### src/rtl/max_pkg.sv
// Shared definitions for the loader and the 4-number max stage.
package max_pkg;

    localparam int unsigned OPW  = 4;
    localparam int unsigned NUMS = 4;

    typedef enum logic [1:0] {
        IDLE,
        LOAD,
        FULL
    } loader_state_t;

endpackage

### src/rtl/load_counter.sv
// Saturating 0..N up-counter with synchronous clear and asynchronous reset.
module load_counter #(
    parameter int unsigned N  = 4,
    parameter int unsigned CW = $clog2(N + 1)
) (
    input  logic          clk,
    input  logic          rst,
    input  logic          clr,
    input  logic          inc,
    output logic [CW-1:0] count,
    output logic          full
);

    assign full = (count == CW'(N));

    // Clear has priority over increment; the count holds once it reaches N.
    always_ff @(posedge clk or posedge rst) begin
        if (rst) begin
            count <= '0;
        end else if (clr) begin
            count <= '0;
        end else if (inc && !full) begin
            count <= count + CW'(1);
        end
    end

endmodule

### src/rtl/max_operand_loader.sv
// Serial-to-parallel operand loader feeding the 4-number max stage.
// Operands arrive one per handshake and fill nums[1..N] in arrival order.
module max_operand_loader
    import max_pkg::*;
#(
    parameter int unsigned W  = OPW,
    parameter int unsigned N  = NUMS,
    localparam int unsigned CW = $clog2(N + 1)
) (
    input  logic                 clk,
    input  logic                 rst,
    input  logic                 start,
    input  logic                 in_valid,
    input  logic [W-1:0]         in_data,
    output logic                 in_ready,
    output logic [1:N][W-1:0]    nums,
    output logic                 nums_valid,
    input  logic                 ack,
    output logic [CW-1:0]        count
);

    loader_state_t state;
    loader_state_t state_next;

    logic accept;
    logic clr;
    logic inc;
    logic full;

    load_counter #(
        .N  (N),
        .CW (CW)
    ) u_load_counter (
        .clk   (clk),
        .rst   (rst),
        .clr   (clr),
        .inc   (inc),
        .count (count),
        .full  (full)
    );

    // Moore outputs decoded from state only.
    assign in_ready   = (state == LOAD);
    assign nums_valid = (state == FULL);
    assign accept     = in_ready && in_valid;

    // Next-state logic; start in LOAD wins over a simultaneous accept.
    always_comb begin
        state_next = state;
        clr        = 1'b0;
        inc        = 1'b0;
        unique case (state)
            IDLE: begin
                if (start) begin
                    clr        = 1'b1;
                    state_next = LOAD;
                end
            end
            LOAD: begin
                if (start) begin
                    clr = 1'b1;
                end else if (accept && !full) begin
                    inc = 1'b1;
                    if (count == CW'(N - 1)) begin
                        state_next = FULL;
                    end
                end
            end
            FULL: begin
                if (ack) begin
                    state_next = IDLE;
                end
            end
            default: state_next = IDLE;
        endcase
    end

    // State register.
    always_ff @(posedge clk or posedge rst) begin
        if (rst) begin
            state <= IDLE;
        end else begin
            state <= state_next;
        end
    end

    // Operand register file: an accepted operand lands at index count+1.
    always_ff @(posedge clk or posedge rst) begin
        if (rst) begin
            nums <= '0;
        end else if (clr) begin
            nums <= '0;
        end else if (inc) begin
            for (int i = 1; i <= int'(N); i++) begin
                if (count == CW'(i - 1)) begin
                    nums[i] <= in_data;
                end
            end
        end
    end

endmodule

### config.mk
export PLATFORM = asap7
export DESIGN_NAME = max_operand_loader
export DESIGN_NICKNAME = d
export VERILOG_FILES = /design/src/rtl/max_pkg.sv /design/src/rtl/load_counter.sv /design/src/rtl/max_operand_loader.sv
export SDC_FILE = /design/constraint.sdc
export NUM_CORES = 1
export LEC_CHECK = 0
export ABC_AREA = 1
export ABC_CLOCK_PERIOD_IN_PS = 1090
export BUFFER_PORTS_ARGS = -buffer_cell BUFx2_ASAP7_75t_R
export CAP_MARGIN = 25
export CELL_PAD_IN_SITES_DETAIL_PLACEMENT = 2
export CELL_PAD_IN_SITES_GLOBAL_PLACEMENT = 2
export CORE_MARGIN = 1
export CORE_UTILIZATION = 39
export CORNER = WC
export CTS_BUF_LIST = BUFx16f_ASAP7_75t_R
export CTS_CLUSTER_DIAMETER = 15
export DETAILED_ROUTE_END_ITERATION = 7
export PLACE_DENSITY_LB_ADDON = 0.15
export SETUP_SLACK_MARGIN = 10.0
export SLEW_MARGIN = 20
export SYNTH_ARGS = -nofsm -noshare
export SYNTH_HDL_FRONTEND = slang
export SYNTH_HIERARCHICAL = 1
export SYNTH_MINIMUM_KEEP_SIZE = 0
export SYNTH_SLANG_ARGS = --single-unit
### constraint.sdc
# times in ps, capacitances in fF
create_clock -name clk -period 1090 [get_ports clk]
set_input_delay 327 -clock clk [delete_from_list [all_inputs] [get_ports clk]]
set_output_delay 327 -clock clk [all_outputs]
set_load 0.5 [all_outputs]
Word-level counts from Yosys, hierarchy flattened
Cells that the tools add are included.

operators by class
  $add $sub $neg = 1
  equal/unequal tests = 11
  mux-type cells = 19
  reductions and logical operators = 18

operator list
  kind                   count
  $mux W16               2
  $mux W4                4
  $reduce_bool A2 Y1     6
  $mux W2                5
  $reduce_and A2 Y1      4
  $eq A3 B2 Y1 const B   2
  $mux W3                2
  $ne A2 B1 Y1 const B   3
  $pmux W2 S3            1
  $mux W1                5
  $reduce_and A5 Y1      1
  $ne A2 B2 Y1 const B   2
  $add A3 B1 Y3 const B  1
  $eq A3 B1 Y1 const B   1
  $eq A3 B3 Y1 const B   1
  $logic_and A1 B1 Y1    3
  $logic_not A3 Y1       1
  $eq A2 B1 Y1 const B   1
  $eq A2 B2 Y1 const B   1
  $logic_not A2 Y1       1
  $reduce_or A2 Y1       1
  $logic_not A1 Y1       1

storage, ports and cells
  flip-flop bits (word level) = 21
  input bits = 9
  output and inout port bits = 21
  word-level logic and storage cells = 55

Logic depth before layout (Yosys ltp)
Gate-level depths: netlist of run 1.

  depth after elaboration = 9
  mapped depth = 10
  mapped depth without buffers = 9

Modules after synthesis
Netlist of run 1, hierarchy kept.

modules (own cells, without submodules)
  module              times used  cells each  area each (um2)
  max_operand_loader  1           109         16.082
  load_counter        1           25          3.222

Least setup slack after synthesis of run 1
Ideal clock, no wire load.

  path type = input-to-reg
  start = input port start
  end = register u_load_counter.count[2]
  library setup time = 36.6 ps
  arrival time = 543.3 ps
  data required time = 1053.4 ps
  setup slack = 510.0 ps
  cell stages on the path = 7
  cell sequence = INVx1 > NAND3x1 > NOR2x2 > BUFx12f > INVx1 > AO21x1 > AOI21x1

on the way
  word-level cells in the longest chain between the ends = 4
  elaborated cells between the ends (all ways) = 7
  classes of those cells = mux: 5; reduce/logical: 2

ends and longest elaborated chain
  item                          line                      text
  from (decl)                   max_operand_loader.sv:12  input logic start,
  $mux W1                       max_operand_loader.sv:60  if (start) begin
  $mux W1                       max_operand_loader.sv:52  unique case (state)
  net inc                       max_operand_loader.sv:27  logic inc;
  $logic_and A1 B1 Y1           load_counter.sv:22        end else if (inc && !full) begin
  $reduce_bool A2 Y1 (no line)  -
  to (signal assigned)          load_counter.sv:23        count <= count + CW'(1);
  to (decl)                     load_counter.sv:10        output logic [CW-1:0] count,

The timed path passes the listed nets, and every way through them passes these cells.
A chain may end at the register's enable or synchronous reset.

Worst setup path in the final report of run 1
  start = input port start
  end = register u_load_counter.count[2]

on the way
  word-level cells in the longest chain between the ends = 4
  elaborated cells between the ends (all ways) = 7
  classes of those cells = mux: 5; reduce/logical: 2

ends and longest elaborated chain
  item                          line
  $mux W1                       max_operand_loader.sv:60
  $mux W1                       max_operand_loader.sv:52
  $logic_and A1 B1 Y1           load_counter.sv:22
  $reduce_bool A2 Y1 (no line)  -

Parallel ways exist; a longest one is shown, timed or not.

==> flow_summary.json, run 1 <==
{
  "drt_first_pass_iters": 2,
  "skew_ps": 2.20,
  "dieArea_um2": 81.6,
  "synth_top_area_frac": 0.412,
  "area_growth_pct": 25.2,
  "viasPerCell": 5.18,
  "wl_m4_um": 29,
  "synth_top_cells_by_count": "INVx1 (32), OAI21x1 (22), DFFASRHQNx1 (21)",
  "diodes": 0,
  "p_leak_nw": 257,
  "grt_max_degree": 21,
  "nets": 192,
  "r2r_cells": 8,
  "setup_violations": 0,
  "reg2reg_from": "u_load_counter/count[1]$_DFFE_PP0P_",
  "avgSynthCellArea_um2": 0.144,
  "critical_path_required_ps": 1107,
  "max_cap_violations": 0,
  "critPathKind": "input port to flip-flop",
  "slew_viol_final": 0,
  "h-tree-depth": 1,
  "yosys.area.top_type": "DFFASRHQNx1",
  "wl_um": 363,
  "grt.overflow.total": 0,
  "tightest_slew_ps": 208,
  "critical_path_arrival_ps": 632,
  "synthesis.instances": 134,
  "vias": 1202,
  "grt_usage": 0.0622,
  "grt_pass1_vias": 1359,
  "drcViolationCount": 0,
  "fin_tns_setup_ps": 0,
  "hold_viol": 0,
  "row_count": 25,
  "cts_tree": "built",
  "min_from": "nums[9]$_DFFE_PP0P_",
  "post_cts_resized": 0,
  "synth-seq-cells": 21,
  "wl_m2_um": 127,
  "reg2reg_slack_ps": 572,
  "hold_depth": 1,
  "post-cts-setup-buffers": 0,
  "wl_m3_um": 191,
  "synth_area_leaders": "DFFASRHQNx1 (41%), NAND3x1 (13%), OAI21x1 (13%)",
  "cts_buffers": 3,
  "r2r_end": "u_load_counter/count[2]$_DFFE_PP0P_",
  "final_util": 0.514,
  "cp-start-kind": "input port",
  "hpwlAfterDp_um": 304,
  "worst_skew_pair.late_latency_ps": 50,
  "ant_nets": 0,
  "avgRoutedWirePerCell_um": 1.56,
  "fmax_ghz": 1.62,
  "clock_path_buffers": 2,
  "routabilityCongestion": 0.490,
  "min_period_ps": 616,
  "period_share": 0.565,
  "cts.hold.buffers_added": 0,
  "core_um2": 47.0,
  "worstPathMaxFanout": 20,
  "vdd_drop_max_mv": 0.562,
  "slew_headroom": 0.349,
  "path_clk_slew_ps": 14,
  "clkSinkCount": 21,
  "ios": 30,
  "rsz0062_at_grt": "no",
  "root_buffer": "BUFx16f",
  "startpoint": "start",
  "syn_area_um2": 19.3,
  "drtIter0Drc": 11,
  "synth_ff_type": "DFFASRHQNx1",
  "die_x_um": 9.04,
  "async_flop_share": 1.00,
  "hp-class": "flip-flop to flip-flop",
  "start_util": 0.411,
  "ys_seq_area_frac": 0.412,
  "chipHeight_um": 9.04,
  "cp-end-kind": "flip-flop",
  "holdPathEnd": "nums[9]$_DFFE_PP0P_",
  "p_per_area_mw_per_mm2": 1790,
  "yosys_warnings": 33,
  "final_layout_size_suffix_gt1_frac": 0.269,
  "yosysUniqueCellTypes": 24,
  "grt_pass1_wl_um": 613,
  "outcome": "finished clean",
  "portBuffers": 29,
  "synth.most_common_cell": "INVx1"
}
-- flip-flops by register name, indices dropped and copies added (netlist names) --
name and flops:
state 2, u_load_counter/count 3, nums 16
-- critical path, cell delays in order --
cell,delay [ps]
BUFx2,30
INVx1,25
NAND3x1,26
NOR2x2,97
INVx1,53
AO21x1,48
AOI21x1,20
-- per-stage QoR --
stage	setup slack [ps]	hold WS (ps)	power [mW]	cells	area [µm²]
after floorplan	510	79.0	0.0205	153	20.1
final	474	82.6	0.0433	232	24.2
after global placement	435	82.2	0.0217	226	22.9
after CTS	474	83.6	0.0435	230	23.9
after detailed placement	420	83.5	0.0219	226	22.9
after global routing	462	85.5	0.0447	232	24.2
-- layer usage --
| metal | GRT usage | vias to the layer above | part of all wire |
|---|---|---|---|
| M2 | 0.118 | 659 | 0.35 |
| M6 | 0 | 0 | 0 |
| M7 | 0 | - | 0 |
| M3 | 0.139 | 48 | 0.53 |
| M1 | - | 480 | - |
| M4 | 0.0214 | 15 | 0.080 |
| M5 | 0.0224 | 0 | 0.036 |
-- final cells by class --
cell class | count | area [µm²]
fill | 322 | 22.9
tap | 50 | 1.46
tie | 21 | 0.919
sequential | 21 | 7.96
multi-input combinational | 69 | 8.76
inverter | 36 | 1.71
clock buffer | 3 | 0.962
timing repair buffer | 31 | 2.35
clock inverter | 1 | 0.0437
-- power breakdown --
group / leakage, nW / total (mW) / switching (mW) / internal (mW)
sequential: 39.8 / 0.0122 / 0.000672 / 0.0115
combinational: 196 / 0.00965 / 0.00634 / 0.00311
clock: 21.6 / 0.0215 / 0.00643 / 0.0150
total: 257 / 0.0433 / 0.0134 / 0.0296
-- how the worst max path moves through the flow --
| stage | endpoint | slack (ps) |
|---|---|---|
| finish | u_load_counter/count[2]$_DFFE_PP0P_ | 474 |
| global route | u_load_counter/count[2]$_DFFE_PP0P_ | 462 |
| CTS | u_load_counter/count[2]$_DFFE_PP0P_ | 474 |
| detailed placement | u_load_counter/count[2]$_DFFE_PP0P_ | 420 |
| global placement | u_load_counter/count[2]$_DFFE_PP0P_ | 435 |
| floorplan | u_load_counter/count[2]$_DFFE_PP0P_ | 510 |
-- cells by family (layout without fill, tap and decap cells) --
kind of cell / count (synthesis) / after routing / synth area share
XOR/XNOR: 1 / 1 / 0.00906
buffers and inverters: 42 / 71 / 0.129
AO/OA/AOI/OAI: 29 / 29 / 0.173
AND/OR/NAND/NOR: 39 / 39 / 0.272
other: 2 / 21 / 0.00453
flip-flops: 21 / 21 / 0.412
-- cells in the final DEF (no fill, tap or decap), types with 2 or more instances in the layout --
cell and count:
AND3x1 4, OAI21x1 22, DFFASRHQNx1 21, NAND2x1 4, NAND3x1 16, NOR2x1 4
AOI21x1 4, BUFx16f 3, AND2x2 2, TIEHIx1 21, AND2x4 4, INVx4 2
NOR2x2 2, AO21x1 2, NAND2x2 2, INVx1 33, BUFx2 29
Power figures use the tool's default switching activity.
==> run 2: changes to the inputs <==
--- a/config.mk
+++ b/config.mk
@@ -5,14 +5,14 @@
 export SDC_FILE = /design/constraint.sdc
 export NUM_CORES = 1
 export LEC_CHECK = 0
-export ABC_AREA = 1
-export ABC_CLOCK_PERIOD_IN_PS = 1090
+export ABC_AREA = 0
+export ABC_CLOCK_PERIOD_IN_PS = 630
 export BUFFER_PORTS_ARGS = -buffer_cell BUFx2_ASAP7_75t_R
 export CAP_MARGIN = 25
 export CELL_PAD_IN_SITES_DETAIL_PLACEMENT = 2
 export CELL_PAD_IN_SITES_GLOBAL_PLACEMENT = 2
 export CORE_MARGIN = 1
-export CORE_UTILIZATION = 39
+export CORE_UTILIZATION = 34
 export CORNER = WC
 export CTS_BUF_LIST = BUFx16f_ASAP7_75t_R
 export CTS_CLUSTER_DIAMETER = 15
==> constraint.sdc (replaced) <==
# times in ps, capacitances in fF
create_clock -name clk -period 630 [get_ports clk]
set_input_delay 189 -clock clk [delete_from_list [all_inputs] [get_ports clk]]
set_output_delay 189 -clock clk [all_outputs]
set_load 0.5 [all_outputs]
==> run 2 against run 1 <==
Effect of this change:
- final cell count is 0.43% higher
- via count is 3.3% higher
- utilization is 4.9 points lower
- wire length is 3.3% higher
- clock power is 73% higher
- non-clock buffer count is 2 higher
- count of clock-buffer cells in the layout stayed put
- setup slack worse by 300 ps
- synthesized area is 13% lower
- synthesized cell count stayed put
- highest routed layer unchanged
- die area is 0.24% higher
- global-route usage is 0.29 points lower
==> flow_summary.json, run 2 <==
{
  "outcome": "finished clean",
  "ios": 30,
  "crit_family": "flip-flops",
  "cp-start-kind": "flip-flop",
  "clkSinkCount": 21,
  "syn_area_um2": 16.9,
  "path_clk_slew_ps": 15,
  "wl_um": 375,
  "instances_no_fill": 233,
  "yosys_warnings": 33,
  "largest_reg_flops": 16,
  "grt_usage": 0.0593,
  "grt_pass1_vias": 1301,
  "post-cts-setup-buffers": 0,
  "skew_ps": 2.22,
  "avgRoutedWirePerCell_um": 1.61,
  "cts_tree": "built",
  "post_cts_resized": 0,
  "synth.most_common_cell": "INVx1",
  "row_count": 25,
  "cts.hold.buffers_added": 0,
  "synth_top_cells_by_count": "INVx1 (29), DFFASRHQNx1 (21), AND2x2 (16)",
  "place_inst": 227,
  "cp-end-kind": "output pin",
  "critPathKind": "flip-flop to output pin",
  "critical_path_arrival_ps": 262,
  "cp_slowest_cell": "DFFASRHQNx1",
  "switchingPower_uw": 16.7,
  "slew_headroom": 0.588,
  "worst_skew_pair.late_latency_ps": 50,
  "setup_ws_ps": 179,
  "die_x_um": 9.05,
  "final_layout_size_suffix_gt1_frac": 0.361,
  "min_from": "state[0]$_DFFE_PP0P_",
  "grt_max_degree": 19,
  "min_period_ps": 451,
  "core_um2": 47.4,
  "dieArea_um2": 81.8,
  "cts_buffers": 3,
  "critical_path_required_ps": 441,
  "p_per_area_mw_per_mm2": 3000,
  "start_util": 0.356,
  "h-tree-depth": 1,
  "setup_violations": 0,
  "hold_viol": 0,
  "final_common_cell": "BUFx2",
  "yosys.area.top_type": "DFFASRHQNx1",
  "critPathMaxStageDelay_ps": 112,
  "clkPwrFrac": 0.564,
  "reg_top3": "nums (16), u_load_counter/count (3), state (2)",
  "intPower_uw": 49.0,
  "worstPathMaxFanout": 5,
  "hp-class": "flip-flop to flip-flop",
  "startpoint": "state[1]$_DFFE_PP0P_",
  "synth-seq-cells": 21,
  "rsz0062_at_grt": "no",
  "seqPwrFrac": 0.301,
  "chipHeight_um": 9.05,
  "slew_viol_final": 0,
  "portBuffers": 29,
  "fmax_ghz": 2.22,
  "path_cells": "INVx1, AND2x2, BUFx2",
  "layout_common_cells": "BUFx2 (31), INVx1 (30), DFFASRHQNx1 (21), TIEHIx1 (21), AND2x2 (16)",
  "p_sw_frac": 0.253,
  "dpl_worst_slack_ps": 141,
  "synth_ff_type": "DFFASRHQNx1",
  "avgSynthCellArea_um2": 0.126,
  "nets": 193,
  "period_share": 0.716,
  "max_cap_violations": 0,
  "root_buffer": "BUFx16f",
  "grt_pass1_wl_um": 597,
  "drtIter0Drc": 7,
  "drt_first_pass_iters": 3,
  "ys_seq_area_frac": 0.472,
  "area_growth_pct": 30.3,
  "combPwrFrac": 0.135,
  "fin_tns_setup_ps": 0,
  "yosysUniqueCellTypes": 25,
  "clock_path_buffers": 2,
  "vdd_drop_max_mv": 1.66,
  "diodes": 0,
  "p_leak_nw": 257,
  "vias": 1242,
  "reg2reg_from": "u_load_counter/count[2]$_DFFE_PP0P_",
  "drcViolationCount": 0,
  "tightest_slew_ps": 132,
  "largest_register": "nums",
  "async_flop_share": 1.00,
  "viasPerCell": 5.33,
  "synth_top_area_frac": 0.472,
  "hpwlAfterDp_um": 303,
  "synth_area_leaders": "DFFASRHQNx1 (47%), AND2x2 (8.3%), AND3x1 (7.8%)",
  "ant_nets": 0,
  "routabilityCongestion": 0.500,
  "critical_path_buf_inv_count": 2,
  "synthesis.instances": 134,
  "grt.overflow.total": 0
}
[run 2: power groups by stage]
stage               Clock, mW  Combinational [mW]  Sequential, mW
floorplan                   0             0.00647          0.0201
global placement            0             0.00853          0.0202
detailed placement          0             0.00875          0.0202
CTS                    0.0375             0.00876          0.0199
global route           0.0384             0.00953          0.0199
finish                 0.0372             0.00891          0.0199
[run 2: kinds of logic (layout without fill, tap and decap cells)]
family / count (synthesis) / count (layout) / synth area share
AND/OR/NAND/NOR: 50 / 50 / 0.270
buffers and inverters: 38 / 68 / 0.122
AO/OA/AOI/OAI: 23 / 23 / 0.131
flip-flops: 21 / 21 / 0.472
other: 2 / 21 / 0.00518
[run 2: worst paths after layout]
path                                                  endpoint  slack (ps)  depth (start not counted)
hold reg to reg                           state[1]$_DFFE_PP0P_         124                          1
hold / removal                            state[1]$_DFFE_PP0P_         124                          1
setup reg to reg                          nums[12]$_DFFE_PP0P_         212                          6
max in group asynchronous                 nums[13]$_DFFE_PP0P_         356                          4
min in group asynchronous  u_load_counter/count[0]$_DFFE_PP0P_         148                          2
setup / recovery                                    nums_valid         179                          3
[run 2: metrics by stage]
step                      total power [mW]   util  instance area (µm²)  hold slack, ps
final                               0.0659  0.464                 22.0             124
after floorplan                     0.0266      -                 17.7             120
after global placement              0.0287  0.439                 20.8             122
after global routing                0.0679  0.464                 22.0             128
after CTS                           0.0661  0.460                 21.8             125
after detailed placement            0.0289  0.439                 20.8             124
[run 2: area by class of cell]
type | instances | area [µm²]
flip-flops and latches | 21 | 7.96
repair buffers | 33 | 2.46
fillers | 334 | 25.4
well taps | 50 | 1.46
multi-input cells | 73 | 6.78
clock inverters | 1 | 0.0437
tie cells | 21 | 0.919
clock buffers | 3 | 0.962
inverters | 31 | 1.41
[run 2: per-layer routing]
layer | GRT usage | up-vias | wire length (µm)
M1 | - | 502 | -
M2 | 0.120 | 680 | 144
M3 | 0.129 | 44 | 195
M4 | 0.0188 | 16 | 22
M5 | 0.0185 | 0 | 13
M6 | 0 | 0 | 0
M7 | 0 | - | 0
==> run 3: changes to the inputs <==
--- a/config.mk
+++ b/config.mk
@@ -6,7 +6,7 @@
 export NUM_CORES = 1
 export LEC_CHECK = 0
 export ABC_AREA = 0
-export ABC_CLOCK_PERIOD_IN_PS = 630
+export ABC_CLOCK_PERIOD_IN_PS = 440
 export BUFFER_PORTS_ARGS = -buffer_cell BUFx2_ASAP7_75t_R
 export CAP_MARGIN = 25
 export CELL_PAD_IN_SITES_DETAIL_PLACEMENT = 2
==> constraint.sdc (replaced) <==
# times in ps, capacitances in fF
create_clock -name clk -period 440 [get_ports clk]
set_input_delay 132 -clock clk [delete_from_list [all_inputs] [get_ports clk]]
set_output_delay 132 -clock clk [all_outputs]
set_load 0.5 [all_outputs]
==> run 3 against run 2 <==
Effect of this change:
- sequential power grew 42%
- count of clock-buffer cells in the layout is the same
- final cell count unchanged
- setup slack got worse by 140 ps
- register-to-register slack got worse by 180 ps
- wire length increased by 0.27%
- hold slack got worse by 30 ps
- combinational power rose by 45%
- sequential cell count did not move
- critical path depth is 3 higher
- clock power rose by 44%
- clock skew fell by 0.24 ps
==> flow_summary.json, run 3 (synthesized netlist as in run 2, its figures left out) <==
{
  "outcome": "finished clean",
  "final_common_cell": "BUFx2",
  "core_um2": 47.4,
  "setup_ws_ps": 35.4,
  "r2r_cells": 6,
  "instances_no_fill": 233,
  "hold_viol": 0,
  "worstPathMaxFanout": 4,
  "clock_path_buffers": 2,
  "dpl_worst_slack_ps": 33.4,
  "endpoint": "nums[14]$_DFFE_PP0P_",
  "r2r_end": "nums[14]$_DFFE_PP0P_",
  "critical_path_required_ps": 482,
  "cp_slowest_cell": "DFFASRHQNx1",
  "chipHeight_um": 9.05,
  "ios": 30,
  "wl_um": 376,
  "post_cts_resized": 0,
  "slew_headroom": 0.609,
  "slew_viol_final": 0,
  "fillerInstances": 342,
  "routabilityCongestion": 0.505,
  "cpMostUsedCell": "AND3x1",
  "p_leak_nw": 261,
  "worst_skew_pair.late_latency_ps": 50,
  "avgRoutedWirePerCell_um": 1.61,
  "startpoint": "u_load_counter/count[2]$_DFFE_PP0P_",
  "fin_tns_setup_ps": 0,
  "start_util": 0.356,
  "cts_buffers": 3,
  "grt_max_degree": 22,
  "dieArea_um2": 81.8,
  "largest_reg_flops": 16,
  "root_buffer": "BUFx16f",
  "critPathKind": "flip-flop to flip-flop",
  "vdd_drop_max_mv": 1.51,
  "grt_pass1_vias": 1347,
  "drt_first_pass_iters": 2,
  "p_sw_frac": 0.256,
  "tightest_slew_ps": 125,
  "max_cap_violations": 0,
  "vias": 1247,
  "layout_common_cells": "BUFx2 (31), INVx1 (29), DFFASRHQNx1 (21), TIEHIx1 (21), AND2x2 (16)",
  "row_count": 25,
  "grt_pass1_wl_um": 609,
  "portBuffers": 29,
  "viasPerCell": 5.35,
  "place_inst": 229,
  "hpwlAfterDp_um": 302,
  "period_share": 0.920,
  "min_period_ps": 405,
  "path_cells": "INVx1, AND3x1, OR4x1, OR5x1, AND3x1, AO21x2",
  "post-cts-setup-buffers": 0,
  "rsz0062_at_grt": "no",
  "cts_tree": "built",
  "final_layout_size_suffix_gt1_frac": 0.366,
  "reg_top3": "nums (16), u_load_counter/count (3), state (2)",
  "path_clk_slew_ps": 15,
  "ant_nets": 0,
  "die_x_um": 9.05,
  "grt_usage": 0.0595,
  "skew_ps": 1.98,
  "grt.overflow.total": 0,
  "final_util": 0.465,
  "drcViolationCount": 0,
  "intPower_uw": 70.2,
  "reg2reg_slack_ps": 35,
  "nets": 193,
  "cts.hold.buffers_added": 0,
  "clkPwrFrac": 0.565,
  "p_per_area_mw_per_mm2": 4300,
  "seqPwrFrac": 0.299,
  "critical_path_arrival_ps": 447,
  "area_growth_pct": 30.6,
  "critPathMaxStageDelay_ps": 103,
  "combPwrFrac": 0.136,
  "h-tree-depth": 1,
  "diodes": 0,
  "cp-end-kind": "flip-flop",
  "reg2reg_from": "u_load_counter/count[2]$_DFFE_PP0P_",
  "clkSinkCount": 21,
  "setup_violations": 0,
  "drtIter0Drc": 22,
  "cp-start-kind": "flip-flop",
  "hp-class": "input port to async pin",
  "switchingPower_uw": 24.2,
  "largest_register": "nums",
  "fmax_ghz": 2.47
}
## run 3: cell types whose count changed in the layout (fill, tap and decap cells not counted)
| cell | before | now |
|---|---|---|
| BUFx4f | 1 | 0 |
| INVx2 | 1 | 2 |
| BUFx5 | 0 | 2 |
| BUFx3 | 1 | 0 |
| INVx1 | 30 | 29 |
## run 3: worst max-delay path, delay by kind of cell (launching register included)
| kind | cells | cell delay, ps |
|---|---|---|
| buffers and inverters | 1 | 33 |
| AO/OA/AOI/OAI | 1 | 37 |
| AND/OR/NAND/NOR | 4 | 222 |
| flip-flops | 1 | 103 |
## run 3: how the worst min path moves through the flow
stage	end	cells after the start	start	slack, ps
final	u_load_counter/count[2]$_DFFE_PP0P_	2	rst	94
after CTS	u_load_counter/count[1]$_DFFE_PP0P_	2	rst	92
after floorplan	u_load_counter/count[0]$_DFFE_PP0P_	1	rst	115
after global placement	state[1]$_DFFE_PP0P_	1	state[0]$_DFFE_PP0P_	122
after global routing	u_load_counter/count[0]$_DFFE_PP0P_	2	rst	94
after detailed placement	state[1]$_DFFE_PP0P_	1	state[0]$_DFFE_PP0P_	122
## run 3: layout make-up
cell class | count | area, µm² | area share
Clock buffer | 3 | 0.962 | 0.0437
Clock inverter | 1 | 0.0437 | 0.00198
Inverter | 31 | 1.43 | 0.0648
Multi-Input combinational cell | 73 | 6.78 | 0.308
Sequential cell | 21 | 7.96 | 0.361
Tap cell | 50 | 1.46 | 0.0661
Tie cell | 21 | 0.919 | 0.0417
Timing Repair Buffer | 33 | 2.49 | 0.113
## run 3: metal layers
layer,wire (µm),part of all wire,global-route usage,vias to the layer above
M1,-,-,-,502
M2,148,0.39,0.125,689
M3,191,0.51,0.127,40
M4,22,0.059,0.0172,16
M5,14,0.037,0.0196,0
M6,0,0,0,0
M7,0,0,0,-
## run 3: per-stage QoR
stage	hold WS (ps)	instance area [µm²]	total power, mW
after floorplan	115	17.7	0.0379
after global placement	122	21.0	0.0414
after detailed placement	122	21.0	0.0417
after CTS	91.9	22.0	0.0951
after global routing	94.4	22.0	0.0971
final	93.8	22.0	0.0947
## run 3: power by group through the flow
| stage | registers (mW) | logic, mW | clock network (mW) |
|---|---|---|---|
| finish | 0.0283 | 0.0129 | 0.0535 |
| global route | 0.0283 | 0.0137 | 0.0550 |
| CTS | 0.0283 | 0.0130 | 0.0538 |
| detailed placement | 0.0287 | 0.0129 | 0 |
| global placement | 0.0287 | 0.0126 | 0 |
| floorplan | 0.0287 | 0.00920 | 0 |
